$ cat config.mk
export PLATFORM = asap7
export DESIGN_NAME = sort_engine
export DESIGN_NICKNAME = d
export VERILOG_FILES = /design/src/rtl/sort_engine.sv
export SDC_FILE = /design/constraint.sdc
export NUM_CORES = 1
export LEC_CHECK = 0
export ABC_CLOCK_PERIOD_IN_PS = 295
export BUFFER_PORTS_ARGS = -buffer_cell BUFx2_ASAP7_75t_R
export CAP_MARGIN = 20
export CORE_UTILIZATION = 59
export CORNER = BC
export DETAILED_ROUTE_END_ITERATION = 8
export GPL_TIMING_DRIVEN = 0
export PLACE_DENSITY = 0.85
export SETUP_SLACK_MARGIN = 40.0
export SYNTH_ARGS = -nofsm -noshare
export SYNTH_HDL_FRONTEND = slang
export SYNTH_SLANG_ARGS = --single-unit
$ cat constraint.sdc
# times in ps, capacitances in fF
create_clock -name i_clk -period 295 [get_ports i_clk]
set_input_delay 29.5 -clock i_clk [delete_from_list [all_inputs] [get_ports i_clk]]
set_output_delay 29.5 -clock i_clk [all_outputs]
set_load 1 [all_outputs]
$ cat src/rtl/sort_engine.sv
// In-place exchange sort of DEPTH words held in an external 1-cycle-latency RAM.
// Define SORT_SIGNED_EN to compare elements as two's-complement; default is unsigned.
module sort_engine #(
  parameter int DATA_W = 8,
  parameter int DEPTH  = 4,
  parameter int ADDR_W = $clog2(DEPTH)
) (
  input  logic              i_clk,
  input  logic              i_rst_n,
  input  logic              i_start,
  input  logic              i_desc,
  input  logic [DATA_W-1:0] i_mem_rdata,
  output logic [ADDR_W-1:0] o_mem_addr,
  output logic              o_mem_we,
  output logic [DATA_W-1:0] o_mem_wdata,
  output logic              o_busy,
  output logic              o_done
);

  localparam logic [ADDR_W-1:0] LAST_J = ADDR_W'(DEPTH - 1);
  localparam logic [ADDR_W-1:0] LAST_I = ADDR_W'(DEPTH - 2);
  localparam logic [ADDR_W-1:0] ONE    = ADDR_W'(1);
  localparam logic [ADDR_W-1:0] TWO    = ADDR_W'(2);

  typedef enum logic [2:0] {
    S_IDLE,
    S_RDA,
    S_RDB,
    S_CMP,
    S_WRI,
    S_WRJ,
    S_DONE
  } state_t;

  state_t              r_state;
  logic [ADDR_W-1:0]   r_iIdx;
  logic [ADDR_W-1:0]   r_jIdx;
  logic [DATA_W-1:0]   r_opA;
  logic [DATA_W-1:0]   r_opB;
  logic                r_desc;
  logic                r_aLoad;
  logic [ADDR_W-1:0]   r_addr;
  logic                r_we;
  logic [DATA_W-1:0]   r_wdata;
  logic                r_busy;
  logic                r_done;

  logic w_aGtB;
  logic w_aLtB;
  logic w_outOfOrder;
  logic w_advance;

  // In CMP the B operand is compared straight off the RAM read port.
  always_comb begin
`ifdef SORT_SIGNED_EN
    w_aGtB = $signed(r_opA) > $signed(i_mem_rdata);
    w_aLtB = $signed(r_opA) < $signed(i_mem_rdata);
`else
    w_aGtB = r_opA > i_mem_rdata;
    w_aLtB = r_opA < i_mem_rdata;
`endif
    w_outOfOrder = r_desc ? w_aLtB : w_aGtB;
    w_advance    = ((r_state == S_CMP) && !w_outOfOrder) || (r_state == S_WRJ);
  end

  assign o_mem_addr  = r_addr;
  assign o_mem_we    = r_we;
  assign o_mem_wdata = r_wdata;
  assign o_busy      = r_busy;
  assign o_done      = r_done;

  // Outputs are loaded alongside the next state so they are valid for the whole state cycle.
  always_ff @(posedge i_clk or negedge i_rst_n) begin
    if (!i_rst_n) begin
      r_state <= S_IDLE;
      r_iIdx  <= '0;
      r_jIdx  <= ONE;
      r_opA   <= '0;
      r_opB   <= '0;
      r_desc  <= 1'b0;
      r_aLoad <= 1'b0;
      r_addr  <= '0;
      r_we    <= 1'b0;
      r_wdata <= '0;
      r_busy  <= 1'b0;
      r_done  <= 1'b0;
    end else begin
      r_we    <= 1'b0;
      r_wdata <= '0;
      r_done  <= 1'b0;
      if (r_state == S_CMP) begin
        r_opB <= i_mem_rdata;
      end
      if (w_advance) begin
        if (r_jIdx < LAST_J) begin
          r_jIdx  <= r_jIdx + ONE;
          r_addr  <= r_jIdx + ONE;
          r_state <= S_RDB;
        end else if (r_iIdx < LAST_I) begin
          r_iIdx  <= r_iIdx + ONE;
          r_jIdx  <= r_iIdx + TWO;
          r_addr  <= r_iIdx + ONE;
          r_state <= S_RDA;
        end else begin
          r_addr  <= '0;
          r_done  <= 1'b1;
          r_state <= S_DONE;
        end
      end else begin
        case (r_state)
          S_IDLE: begin
            r_iIdx <= '0;
            r_jIdx <= ONE;
            r_addr <= '0;
            if (i_start) begin
              r_desc  <= i_desc;
              r_busy  <= 1'b1;
              r_state <= S_RDA;
            end
          end
          S_RDA: begin
            r_aLoad <= 1'b1;
            r_addr  <= r_jIdx;
            r_state <= S_RDB;
          end
          // Only the first RDB after RDA carries M[i]; later ones read stale data.
          S_RDB: begin
            if (r_aLoad) begin
              r_opA <= i_mem_rdata;
            end
            r_aLoad <= 1'b0;
            r_state <= S_CMP;
          end
          S_CMP: begin
            r_we    <= 1'b1;
            r_addr  <= r_iIdx;
            r_wdata <= i_mem_rdata;
            r_state <= S_WRI;
          end
          // A follows the new M[i] so later compares in this i pass see it.
          S_WRI: begin
            r_opA   <= r_opB;
            r_we    <= 1'b1;
            r_addr  <= r_jIdx;
            r_wdata <= r_opA;
            r_state <= S_WRJ;
          end
          S_DONE: begin
            r_busy  <= 1'b0;
            r_iIdx  <= '0;
            r_jIdx  <= ONE;
            r_addr  <= '0;
            r_state <= S_IDLE;
          end
          default: begin
            r_state <= S_IDLE;
          end
        endcase
      end
    end
  end

endmodule

==> summary.md, run 1 <==
| Metric | Value |
|---|---|
| Outcome | `finished, final reports clean` |
| Port Buffer Count | `24` |
| Core footprint | `53.93 µm²` |
| Final min period | `242.3 ps` |
| Design area | `38.83 µm²` |
| DRT Wirelength | `558 µm` |
| Worst path bufs/invs | `1` |
| Max Clk Rate | `4128 MHz` |
| Simple-Gate Fraction of Synth Area | `18.52%` |
| Detailed Routing Iterations Pass 1 | `2` |
| Final period utilization | `82.13%` |
| Syn avg cell area | `0.1503 µm²` |
| Clock Power Share | `12.1%` |
| Cells on worst reg2reg path | `7` |
| CP max-delay cell | `DFFASRHQNx1` |
| Reg2Reg Setup Slack | `53 ps` |
| Clock latency on the worst-skew pair | `40 ps` |
| Initial core utilization | `61.02%` |
| Gr ovfl total | `0` |
| CTS H-tree lvls | `2` |
| Global-route wire length before repair | `939 µm` |
| Nets@finish | `300` |
| Die Wd | `9.468 µm` |
| Worst slew margin | `62.16%` |
| Clk root buf | `BUFx2` |
| Fill count | `298` |
| Antenna violation net count after detailed routing | `0` |
| Post-synthesis xor/xnor area fraction | `5.538%` |
| RSZ-0062 raised after global routing | `false` |
| Crit path setup slack, layout | `52.73 ps` |
| # DRC | `0` |
| Die footprint | `89.64 µm²` |
| Hold path depth | `3` |
| Commonest cells after routing, fill and taps aside | `BUFx2 (39), DFFASRHQNx1 (38), TIEHIx1 (38)` |
| Clock sink count | `38` |
| CTS Buf Count | `5` |
| M4 WL | `55 µm` |
| DR vias/cell | `6.461` |
| Die height | `9.468 µm` |
| Peak supply drop | `0.005777 V` |
| Reg2reg end | `r_iIdx[0]` |
| M3 WL post-DR | `275 µm` |
| Antenna Cells | `0` |
| Compound-Gate Fraction of Synth Area | `24.77%` |
| Distinct cells, synth | `35` |
| Worst Tran Pin Value | `121.1 ps` |
| Commonest non-fill, non-tap cell in the layout | `BUFx2` |
| Worst Path Required | `322 ps` |
| Syn Inst Count | `219` |
| Critical R2R Launch | `r_opA[5]` |
| Layout cell share with drive strength beyond 1 | `35.29%` |
| Levels on crit path | `7` |
| Worst-path fanout max | `7` |
| Max-capacitance violation count | `0` |
| Number of post-CTS setup repair buffers | `0` |
| Largest family of logic cells by synthesized area | `compound AO/OA/AOI/OAI gates` |
| NetSw | `0.4598 mW` |
| GPL Wtd Cong | `0.5094` |
| YS warnings | `1` |
| Dpl ws | `60.62 ps` |
| I/O pin count | `25` |
| Post-Syn Area | `32.91 µm²` |
| Crit-path max cell delay | `63 ps` |
| Crit path kind | `reg2reg` |
| Hold_ws | `7.415 ps` |
| Placement Cell Area | `37.85 µm²` |
| Seq/Total Area, Yosys | `43.77%` |
| Int Pwr | `0.6818 mW` |
| Register Area | `14.41 µm²` |
| Wire per inst | `1.627 µm` |
| Yosys top cell by area | `DFFASRHQNx1` |
| P&R area growth vs syn | `17.99%` |
| Sequential power share | `33.5%` |
| Type of origin of the critical path | `register` |
| #FFs+latches synth | `38` |
| Multi-input gate area | `16.20 µm²` |
| Gate power share | `54.3%` |
| Post-synthesis adder-cell area fraction | `0.3988%` |
| FP Rows | `27` |
| CP Cell Sequence | `XNOR2x1 -> OR4x1 -> OR5x1 -> AO32x1 -> BUFx6f -> NOR2x2 -> AO211x2` |
| Via count | `2216` |
| Final slew viol count | `0` |
| Post-DP HPWL | `410.1 µm` |
| P per Cell Area | `29400 mW/mm²` |
| # setup viols final | `0` |
| Family with the most delay on the worst path | `simple AND/OR/NAND/NOR gates` |
| Setup TNS | `0 ps` |
| Synth top area cells | `DFFASRHQNx1 (44%), NAND2x1 (6.1%), AOI21x1 (4.3%), OA21x2 (4.0%), NOR2x2 (4.0%)` |
| CP arrival | `269 ps` |
| Crit path capture type | `register` |
| Crit path to | `r_iIdx[0]` |
| Leak | `19.47 nW` |
| Hold crit path type | `in2reg` |
| TritonCTS clock tree | `done` |
| DRT iter0 DRCs | `18` |
| M2 wire length | `211 µm` |
| Synth top area share | `43.77%` |
| Clock slew at reported path FFs | `29 ps` |
| Vias in the first global route | `2075` |
| GRT Overall Usage | `8.212%` |
| Bufs on Longest Clock Path | `2` |
| Final Skew | `3.855 ps` |
| Critical path launch point | `r_opA[5]` |
| Final Hold Viols | `0` |
| Largest net degree at the start of global routing | `39` |
| Sw Ratio | `40.28%` |
[metrics by stage]
step	instances	utilization, %	total power, mW
floorplan	256	-	0.9156
global placement	334	70.18	0.9971
detailed placement	334	70.18	1.006
CTS	343	71.99	1.142
global route	343	71.99	1.180
finish	343	71.99	1.142
[cell usage after synthesis]
| master | instances |
|---|---|
| AO21x1 | 14 |
| BUFx2 | 9 |
| NOR3x1 | 1 |
| XNOR2x2 | 5 |
| AO22x1 | 2 |
| AND2x2 | 5 |
| NOR2x1 | 2 |
| XNOR2x1 | 4 |
| BUFx12f | 1 |
| OAI21x1 | 10 |
| DFFASRHQNx1 | 38 |
| NAND2x1 | 23 |
| OR5x1 | 1 |
| OA21x2 | 13 |
| OR4x1 | 3 |
| NOR2x2 | 9 |
| OAI22x1 | 1 |
| TIEHIx1 | 1 |
| AND3x1 | 5 |
| INVx1 | 24 |
| OR3x1 | 3 |
| AOI22x1 | 1 |
| AND4x1 | 3 |
| AND3x2 | 1 |
| BUFx6f | 2 |
| AO211x2 | 2 |
| OR3x2 | 2 |
| AOI21x1 | 12 |
| OA211x2 | 10 |
| OA22x2 | 3 |
| MAJx2 | 1 |
| AO32x1 | 2 |
| OR2x2 | 3 |
| AO222x2 | 1 |
| XOR2x2 | 2 |
[worst min path at each step]
stage	startpoint	end	slack [ps]
floorplan	i_rst_n	r_jIdx[0]	4
global placement	r_opB[7]	r_opB[7]	37
detailed placement	r_opB[7]	r_opB[7]	38
CTS	i_mem_rdata[0]	r_opB[0]	8
global route	i_mem_rdata[0]	r_opB[0]	6
finish	i_mem_rdata[2]	r_opB[2]	7
[per-layer routing]
| metal | vias up | share of wire [%] | global-route usage, % |
|---|---|---|---|
| M7 | - | 0 | 0 |
| M6 | 0 | 0 | 0 |
| M5 | 0 | 2.9 | 2.465 |
| M4 | 18 | 9.9 | 2.775 |
| M3 | 128 | 49 | 15.83 |
| M2 | 1229 | 38 | 19.19 |
| M1 | 841 | - | - |
[final cells by class]
class                   count  share of cell area (%)
inverters                  24                   2.704
clock buffers               7                   2.140
clock inverters             1                  0.1878
multi-input cells         144                   41.72
repair buffers             25                   4.694
well taps                  54                   4.056
plain buffers              12                   3.117
flip-flops and latches     38                   37.10
tie cells                  38                   4.281
[flip-flops by register name, indices dropped and copies added (netlist names), 2 cells and up]
| signal | cells |
|---|---|
| r_iIdx | 2 |
| r_opB | 8 |
| r_state | 3 |
| o_mem_addr | 2 |
| r_opA | 8 |
| r_jIdx | 2 |
| o_mem_wdata | 8 |
[repair_timing]
| item | in CTS | in global routing |
|---|---|---|
| hold endpoints to repair | 1 | 0 |
| gates resized for setup | 0 | 0 |
| hold buffers | 1 | 0 |
[power by group through the flow]
stage          logic, mW  clock network (mW)  registers (mW)
2_1_floorplan      0.537                   0           0.379
3_3_place_gp       0.611                   0           0.386
3_5_place_dp       0.617                   0           0.389
4_1_cts            0.620               0.139           0.383
5_1_grt            0.648               0.144           0.388
6_report           0.620               0.138           0.383
[worst min-delay path, cell delays in order]
cell	delay, ps
BUFx2	14
NAND2x1	12
OAI21x1	6
[cells by family (layout without fill, tap and decap cells)]
kind of cell / count (synthesis) / after routing
adder cells (fa/ha/maj): 1 / 1
flip-flops: 38 / 38
AND/OR/NAND/NOR: 61 / 61
AO/OA/AOI/OAI: 71 / 71
buffers and inverters: 36 / 69
other: 1 / 38
XOR/XNOR: 11 / 11
No activity file was read; power rests on OpenSTA's default activity.
==> run 2, diff against run 1 <==
--- a/config.mk
+++ b/config.mk
@@ -5,14 +5,14 @@
 export SDC_FILE = /design/constraint.sdc
 export NUM_CORES = 1
 export LEC_CHECK = 0
-export ABC_CLOCK_PERIOD_IN_PS = 295
+export ABC_CLOCK_PERIOD_IN_PS = 200
 export BUFFER_PORTS_ARGS = -buffer_cell BUFx2_ASAP7_75t_R
 export CAP_MARGIN = 20
-export CORE_UTILIZATION = 59
+export CORE_UTILIZATION = 53
 export CORNER = BC
 export DETAILED_ROUTE_END_ITERATION = 8
 export GPL_TIMING_DRIVEN = 0
-export PLACE_DENSITY = 0.85
+export PLACE_DENSITY = 0.81
 export SETUP_SLACK_MARGIN = 40.0
 export SYNTH_ARGS = -nofsm -noshare
 export SYNTH_HDL_FRONTEND = slang
==> constraint.sdc (replaced) <==
# times in ps, capacitances in fF
create_clock -name i_clk -period 200 [get_ports i_clk]
set_input_delay 20 -clock i_clk [delete_from_list [all_inputs] [get_ports i_clk]]
set_output_delay 20 -clock i_clk [all_outputs]
set_load 1 [all_outputs]
==> run 2 against run 1 <==
Net effect:
- the flow now finishes with violations (setup timing)
- critical endpoint is now o_mem_addr[0]
- sequential share of layout area fell by 4.1 points
- critical path depth increased by 1
- count of clock-buffer cells in the layout unchanged
- combinational power up 92%
==> summary.md, run 2 (synthesized netlist as in run 1, its figures left out) <==
| Metric | Value |
|---|---|
| Outcome | `finished with violations` |
| Failing checks | `setup timing` |
| Via count | `2416 (+9.0%)` |
| Bufs on Longest Clock Path | `2 (unchanged)` |
| Nets@finish | `338 (+13%)` |
| Setup TNS | `-589.0 ps (-589.0 ps)` |
| P&R area growth vs syn | `32.61%` |
| Max Clk Rate | `4258 MHz (+3.2%)` |
| Hold crit path type | `in2reg` |
| FP Rows | `28 (+3.7%)` |
| CP max-delay cell | `DFFASRHQNx1` |
| Antenna Cells | `0 (unchanged)` |
| Type of origin of the critical path | `register` |
| # setup viols final | `19 (+19)` |
| Crit path kind | `reg2reg` |
| Final min period | `234.8 ps (-7.432 ps)` |
| Final Skew | `3.173 ps (-0.6816 ps)` |
| Power, Total | `1.943 mW (+70%)` |
| Detailed Routing Iterations Pass 1 | `4 (+2)` |
| Worst Path Required | `237 ps (-85 ps)` |
| CTS Buf Count | `5 (unchanged)` |
| Fill count | `284 (-4.7%)` |
| P per Cell Area | `44520 mW/mm² (+51%)` |
| Clock latency on the worst-skew pair | `40 ps (about the same)` |
| Worst path bufs/invs | `2 (+1)` |
| Final slew viol count | `0 (unchanged)` |
| M3 WL post-DR | `301 µm (+9.5%)` |
| Clock slew at reported path FFs | `27 ps (-2 ps)` |
| Register Area | `14.41 µm² (unchanged)` |
| Global-route wire length before repair | `1003 µm (+6.8%)` |
| Hold path start | `i_mem_rdata[5]` |
| Commonest non-fill, non-tap cell in the layout | `BUFx2` |
| Worst Hold End | `r_opB[5]` |
| Hold_ws | `1.939 ps (-5.476 ps)` |
| Gr ovfl total | `0 (unchanged)` |
| TritonCTS clock tree | `done` |
| Peak supply drop | `0.009890 V (+71%)` |
| Crit path top cell by count | `OR4x1` |
| Reg2Reg Setup Slack | `-35 ps (-88 ps)` |
| GRT Overall Usage | `7.968% (-0.24 points)` |
| CP arrival | `272 ps (+3 ps)` |
| Vias in the first global route | `2113 (+1.8%)` |
| Antenna violation net count after detailed routing | `0 (unchanged)` |
| Commonest cells after routing, fill and taps aside | `BUFx2 (42), DFFASRHQNx1 (38), TIEHIx1 (38)` |
| Hold path depth | `3 (unchanged)` |
| Multi-input gate area | `16.62 µm² (+2.6%)` |
| Leak | `24.87 nW (+28%)` |
| M2 wire length | `244 µm (+16%)` |
| Reg2reg end | `o_mem_addr[0]` |
| Wire per inst | `1.632 µm (+0.31%)` |
| Worst slew margin | `62.77% (+0.61 points)` |
| Family with the most delay on the worst path | `simple AND/OR/NAND/NOR gates` |
| Clock sink count | `38 (unchanged)` |
| DR vias/cell | `6.308 (-2.4%)` |
| Clk root buf | `BUFx2` |
| M4 WL | `62 µm (+13%)` |
| Largest net degree at the start of global routing | `39 (unchanged)` |
| DRT iter0 DRCs | `42 (+24)` |
| Crit path setup slack, layout | `-34.84 ps (-87.57 ps)` |
| Placement Cell Area | `38.59 µm² (+2.0%)` |
| Crit path capture type | `register` |
| I/O pin count | `25 (unchanged)` |
| CP Cell Sequence | `XNOR2x1 -> OR4x1 -> OR5x1 -> AO32x1 -> BUFx6f -> BUFx3 -> OR4x1 -> OA21x2` |
| Crit-path max cell delay | `60 ps (-3 ps)` |
| Max-capacitance violation count | `0 (unchanged)` |
| RSZ-0062 raised after global routing | `true` |
| Post-DP HPWL | `406.9 µm (-0.78%)` |
| Core footprint | `59.19 µm² (+9.8%)` |
| Die Wd | `9.879 µm (+4.3%)` |
| Critical R2R Launch | `r_opA[4]` |
| Die footprint | `97.59 µm² (+8.9%)` |
| DRT Wirelength | `625 µm (+12%)` |
| Dpl ws | `-33.23 ps (-93.85 ps)` |
| Cells on worst reg2reg path | `8 (+1)` |
| Final period utilization | `117.4% (+35 points)` |
| Worst Tran Pin Value | `119.1 ps (-1.960 ps)` |
| Initial core utilization | `55.59% (-5.4 points)` |
| GPL Wtd Cong | `0.5494 (+7.9%)` |
| Layout cell share with drive strength beyond 1 | `45.26% (+10 points)` |
| Worst-path fanout max | `6 (-1)` |
| Port Buffer Count | `24 (unchanged)` |
| Die height | `9.879 µm (+4.3%)` |
| CTS H-tree lvls | `2 (unchanged)` |
| # DRC | `0 (unchanged)` |
| Design area | `43.64 µm² (+12%)` |
| Final Hold Viols | `0 (unchanged)` |
[run 2: cell types whose count changed in the layout (fill, tap and decap cells not counted), sizes merged]
cell	change
BUF	+38
[run 2: worst min-delay path, delay by kind of cell]
family                 cells  cell delay [ps]
AO/OA/AOI/OAI              1                6
AND/OR/NAND/NOR            1               13
buffers and inverters      1               17
[run 2: final cells by class]
cell class / instances / share of cell area (%)
clock inverter: 1 / 0.2005
sequential: 38 / 33.01
tap: 56 / 3.742
buffer: 12 / 3.909
clock buffer: 7 / 1.771
inverter: 24 / 2.506
tie: 38 / 3.809
multi-input combinational: 144 / 38.09
timing repair buffer: 63 / 12.96
[run 2: stage by stage]
step | utilization [%] | cells
floorplan | - | 256
global placement | 65.20 | 336
detailed placement | 65.20 | 336
CTS | 71.95 | 372
global route | 73.72 | 383
finish | 73.72 | 383
[run 2: routing by layer]
layer,GRT usage [%],part of all wire (%),up-vias
M7,0,0,-
M6,0,0,0
M5,2.627,2.7,0
M4,2.522,9.9,15
M3,15.26,48,126
M2,18.62,39,1361
M1,-,-,914
[run 2: how the worst max path moves through the flow]
stage,startpoint,to,cells past startpoint
3_3_place_gp,r_opA[6],o_done,7
3_5_place_dp,r_opA[6],o_done,7
2_1_floorplan,r_opA[6],o_done,7
5_1_grt,r_opA[5],r_state[2],9
6_report,r_opA[4],o_mem_addr[0],8
4_1_cts,r_opA[5],o_mem_wdata[3],9
[run 2: report_power, final]
part / switching (mW) / leakage (nW) / internal, mW / total (mW)
clock: 0.0997 / 0.663 / 0.0934 / 0.193
sequential: 0.106 / 4.32 / 0.450 / 0.555
combinational: 0.542 / 19.9 / 0.652 / 1.19
[run 2: repair_timing]
item | 4_1_cts | 5_1_grt
resized for setup | 19 | 4
endpoints found under the setup margin | 30 | 34
hold buffers | 7 | 3
hold endpoints to repair | 7 | 9
pin swaps | 11 | 1
setup buffers | 19 | 8
cloned | 2 | 0
==> run 3, diff against run 2 <==
--- a/config.mk
+++ b/config.mk
@@ -8,11 +8,12 @@
 export ABC_CLOCK_PERIOD_IN_PS = 200
 export BUFFER_PORTS_ARGS = -buffer_cell BUFx2_ASAP7_75t_R
 export CAP_MARGIN = 20
-export CORE_UTILIZATION = 53
+export CORE_UTILIZATION = 40
 export CORNER = BC
+export CTS_CLUSTER_SIZE = 16
 export DETAILED_ROUTE_END_ITERATION = 8
 export GPL_TIMING_DRIVEN = 0
-export PLACE_DENSITY = 0.81
+export PLACE_DENSITY = 0.66
 export SETUP_SLACK_MARGIN = 40.0
 export SYNTH_ARGS = -nofsm -noshare
 export SYNTH_HDL_FRONTEND = slang
==> run 3 against run 2 <==
Net effect:
- the flow still finishes with violations (setup timing)
- setup slack improved by 1.4 ps
- core utilization decreased by 20 points
- wire length increased by 3.7%
- die area increased by 26%
- via count decreased by 1.6%
- flip-flop and latch count unchanged
- global-route usage decreased by 1.4 points
- cell area decreased by 2.0%
- count of clock-buffer cells in the layout unchanged
- register-to-register slack about the same
- non-clock buffer count decreased by 7
==> summary.md, run 3 (synthesized netlist as in run 1, its figures left out) <==
| Metric | Value |
|---|---|
| Initial core utilization | `40.95% (-15 points)` |
| Final slew viol count | `0 (unchanged)` |
| Detailed Routing Iterations Pass 1 | `2 (-2)` |
| Die footprint | `122.5 µm² (+26%)` |
| Clk root buf | `BUFx2` |
| Crit path capture type | `register` |
| I/O pin count | `25 (unchanged)` |
| Worst Path Required | `227 ps (-11 ps)` |
| Post-DP HPWL | `425 µm (+4.4%)` |
| Max-capacitance violation count | `0 (unchanged)` |
| CTS Buf Count | `5 (unchanged)` |
| Placement Cell Area | `38.88 µm² (+0.76%)` |
| Outcome | `finished with violations` |
| # DRC | `0 (unchanged)` |
| Gr ovfl total | `0 (unchanged)` |
| CP arrival | `260 ps (-12 ps)` |
| P&R area growth vs syn | `29.95%` |
| Die Wd | `11.07 µm (+12%)` |
| DR vias/cell | `6.161 (-2.3%)` |
| P per Cell Area | `43510 mW/mm² (-2.3%)` |
| Register Area | `14.41 µm² (unchanged)` |
| Crit path kind | `reg2reg` |
| Layout cell share with drive strength beyond 1 | `43.44% (-1.8 points)` |
| Clock slew at reported path FFs | `27 ps (about the same)` |
| Commonest cells after routing, fill and taps aside | `BUFx2 (39), DFFASRHQNx1 (38), TIEHIx1 (38)` |
| M2 wire length | `269 µm (+10%)` |
| Worst Tran Pin Value | `124.6 ps (+5.480 ps)` |
| DRT Wirelength | `648 µm (+3.7%)` |
| Final min period | `233.4 ps (-1.447 ps)` |
| Antenna violation net count after detailed routing | `0 (unchanged)` |
| Vias in the first global route | `2192 (+3.7%)` |
| Type of origin of the critical path | `register` |
| RSZ-0062 raised after global routing | `true` |
| Via count | `2378 (-1.6%)` |
| Fill count | `430 (+51%)` |
| # setup viols final | `19 (unchanged)` |
| Final Skew | `4.262 ps (+1.089 ps)` |
| Leak | `23.61 nW (-5.1%)` |
| FP Rows | `33 (+18%)` |
| Clock sink count | `38 (unchanged)` |
| Bufs on Longest Clock Path | `2 (unchanged)` |
| Peak supply drop | `0.008547 V (-14%)` |
| Worst slew margin | `61.06% (-1.7 points)` |
| Critical path launch point | `r_opA[6]` |
| DRT iter0 DRCs | `64 (+52%)` |
| Core footprint | `80.35 µm² (+36%)` |
| Power, Total | `1.861 mW (-4.2%)` |
| Commonest non-fill, non-tap cell in the layout | `BUFx2` |
| Antenna Cells | `0 (unchanged)` |
| Final Hold Viols | `0 (unchanged)` |
| GRT Overall Usage | `6.610% (-1.4 points)` |
| Crit path setup slack, layout | `-33.39 ps (+1.447 ps)` |
| M4 WL | `36 µm (-42%)` |
| GPL Wtd Cong | `0.5004 (-8.9%)` |
| Largest net degree at the start of global routing | `39 (unchanged)` |
| Critical R2R Launch | `r_opA[6]` |
| M3 WL post-DR | `323 µm (+7.3%)` |
| Max Clk Rate | `4285 MHz (+0.62%)` |
| Hold crit path type | `in2async` |
| Die height | `11.07 µm (+12%)` |
| Nets@finish | `331 (-2.1%)` |
| Failing checks | `setup timing` |
| Clock latency on the worst-skew pair | `40 ps (about the same)` |
| Final period utilization | `116.7% (-0.72 points)` |
| Setup TNS | `-562.3 ps (+26.75 ps)` |
| TritonCTS clock tree | `done` |
| Port Buffer Count | `24 (unchanged)` |
| Cells on worst reg2reg path | `7 (-1)` |
| Global-route wire length before repair | `1051 µm (+4.8%)` |
| Multi-input gate area | `16.46 µm² (-0.97%)` |
| CTS H-tree lvls | `2 (unchanged)` |
| Design area | `42.76 µm² (-2.0%)` |
| Worst-path fanout max | `8 (+2)` |
| Wire per inst | `1.679 µm (+2.9%)` |
## run 3: routing by layer
metal | up-vias | global-route usage (%) | share of wire [%]
M2 | 1356 | 15.67 | 42
M6 | 0 | 0 | 0
M3 | 100 | 13.14 | 50
M1 | 902 | - | -
M7 | - | 0 | 0
M5 | 0 | 2.014 | 2.8
M4 | 20 | 1.445 | 5.6
## run 3: repair_timing
action / in CTS / in global routing
pin swaps: 15 / 11
cloned: 0 / 2
setup buffers: 21 / 4
hold buffers: 3 / 2
resized for setup: 6 / 7
hold endpoints to repair: 3 / 2
endpoints found under the setup margin: 30 / 34
## run 3: power breakdown
group	switching, mW	total (mW)	internal, mW
clock network	0.0974	0.147	0.0493
registers	0.0929	0.543	0.450
logic	0.542	1.17	0.629
total	0.732	1.86	1.13
## run 3: through the flow
step | utilization [%] | hold slack [ps] | instances | worst slack (ps)
after floorplan | - | -5.792 | 256 | -22.04
after global placement | 48.39 | 34.84 | 346 | -36.23
after detailed placement | 48.39 | 34.97 | 346 | -36.86
after CTS | 52.11 | 0.08439 | 378 | -31.58
after global routing | 53.22 | 0.3764 | 386 | -37.71
final | 53.22 | 0.4287 | 386 | -33.39
## run 3: area by class of cell
cell class / count / area share (%)
buffer: 12 / 4.125
clock buffer: 7 / 1.193
clock inverter: 1 / 0.1705
inverter: 24 / 2.557
multi-input combinational: 144 / 38.49
sequential: 38 / 33.69
tap: 66 / 4.501
tie: 38 / 3.887
timing repair buffer: 56 / 11.39
## run 3: final timing paths
| check | end | slack, ps |
|---|---|---|
| worst max-delay path | o_done | -33 |
| worst min-delay path | o_mem_we | 0.4 |
| worst max register to register | o_done | -33 |
| worst min register to register | r_opB[7] | 38 |
| max in group asynchronous | r_jIdx[0] | 150 |
| min in group i_clk | r_opB[1] | 1 |
## run 3: worst max-delay path, stage by stage, from the launching register on
cell	delay [ps]
DFFASRHQNx1	51
XNOR2x1	19
OR4x1	34
OR5x1	31
AO32x1	25
BUFx6f	16
NOR2x2	18
AND3x2	24
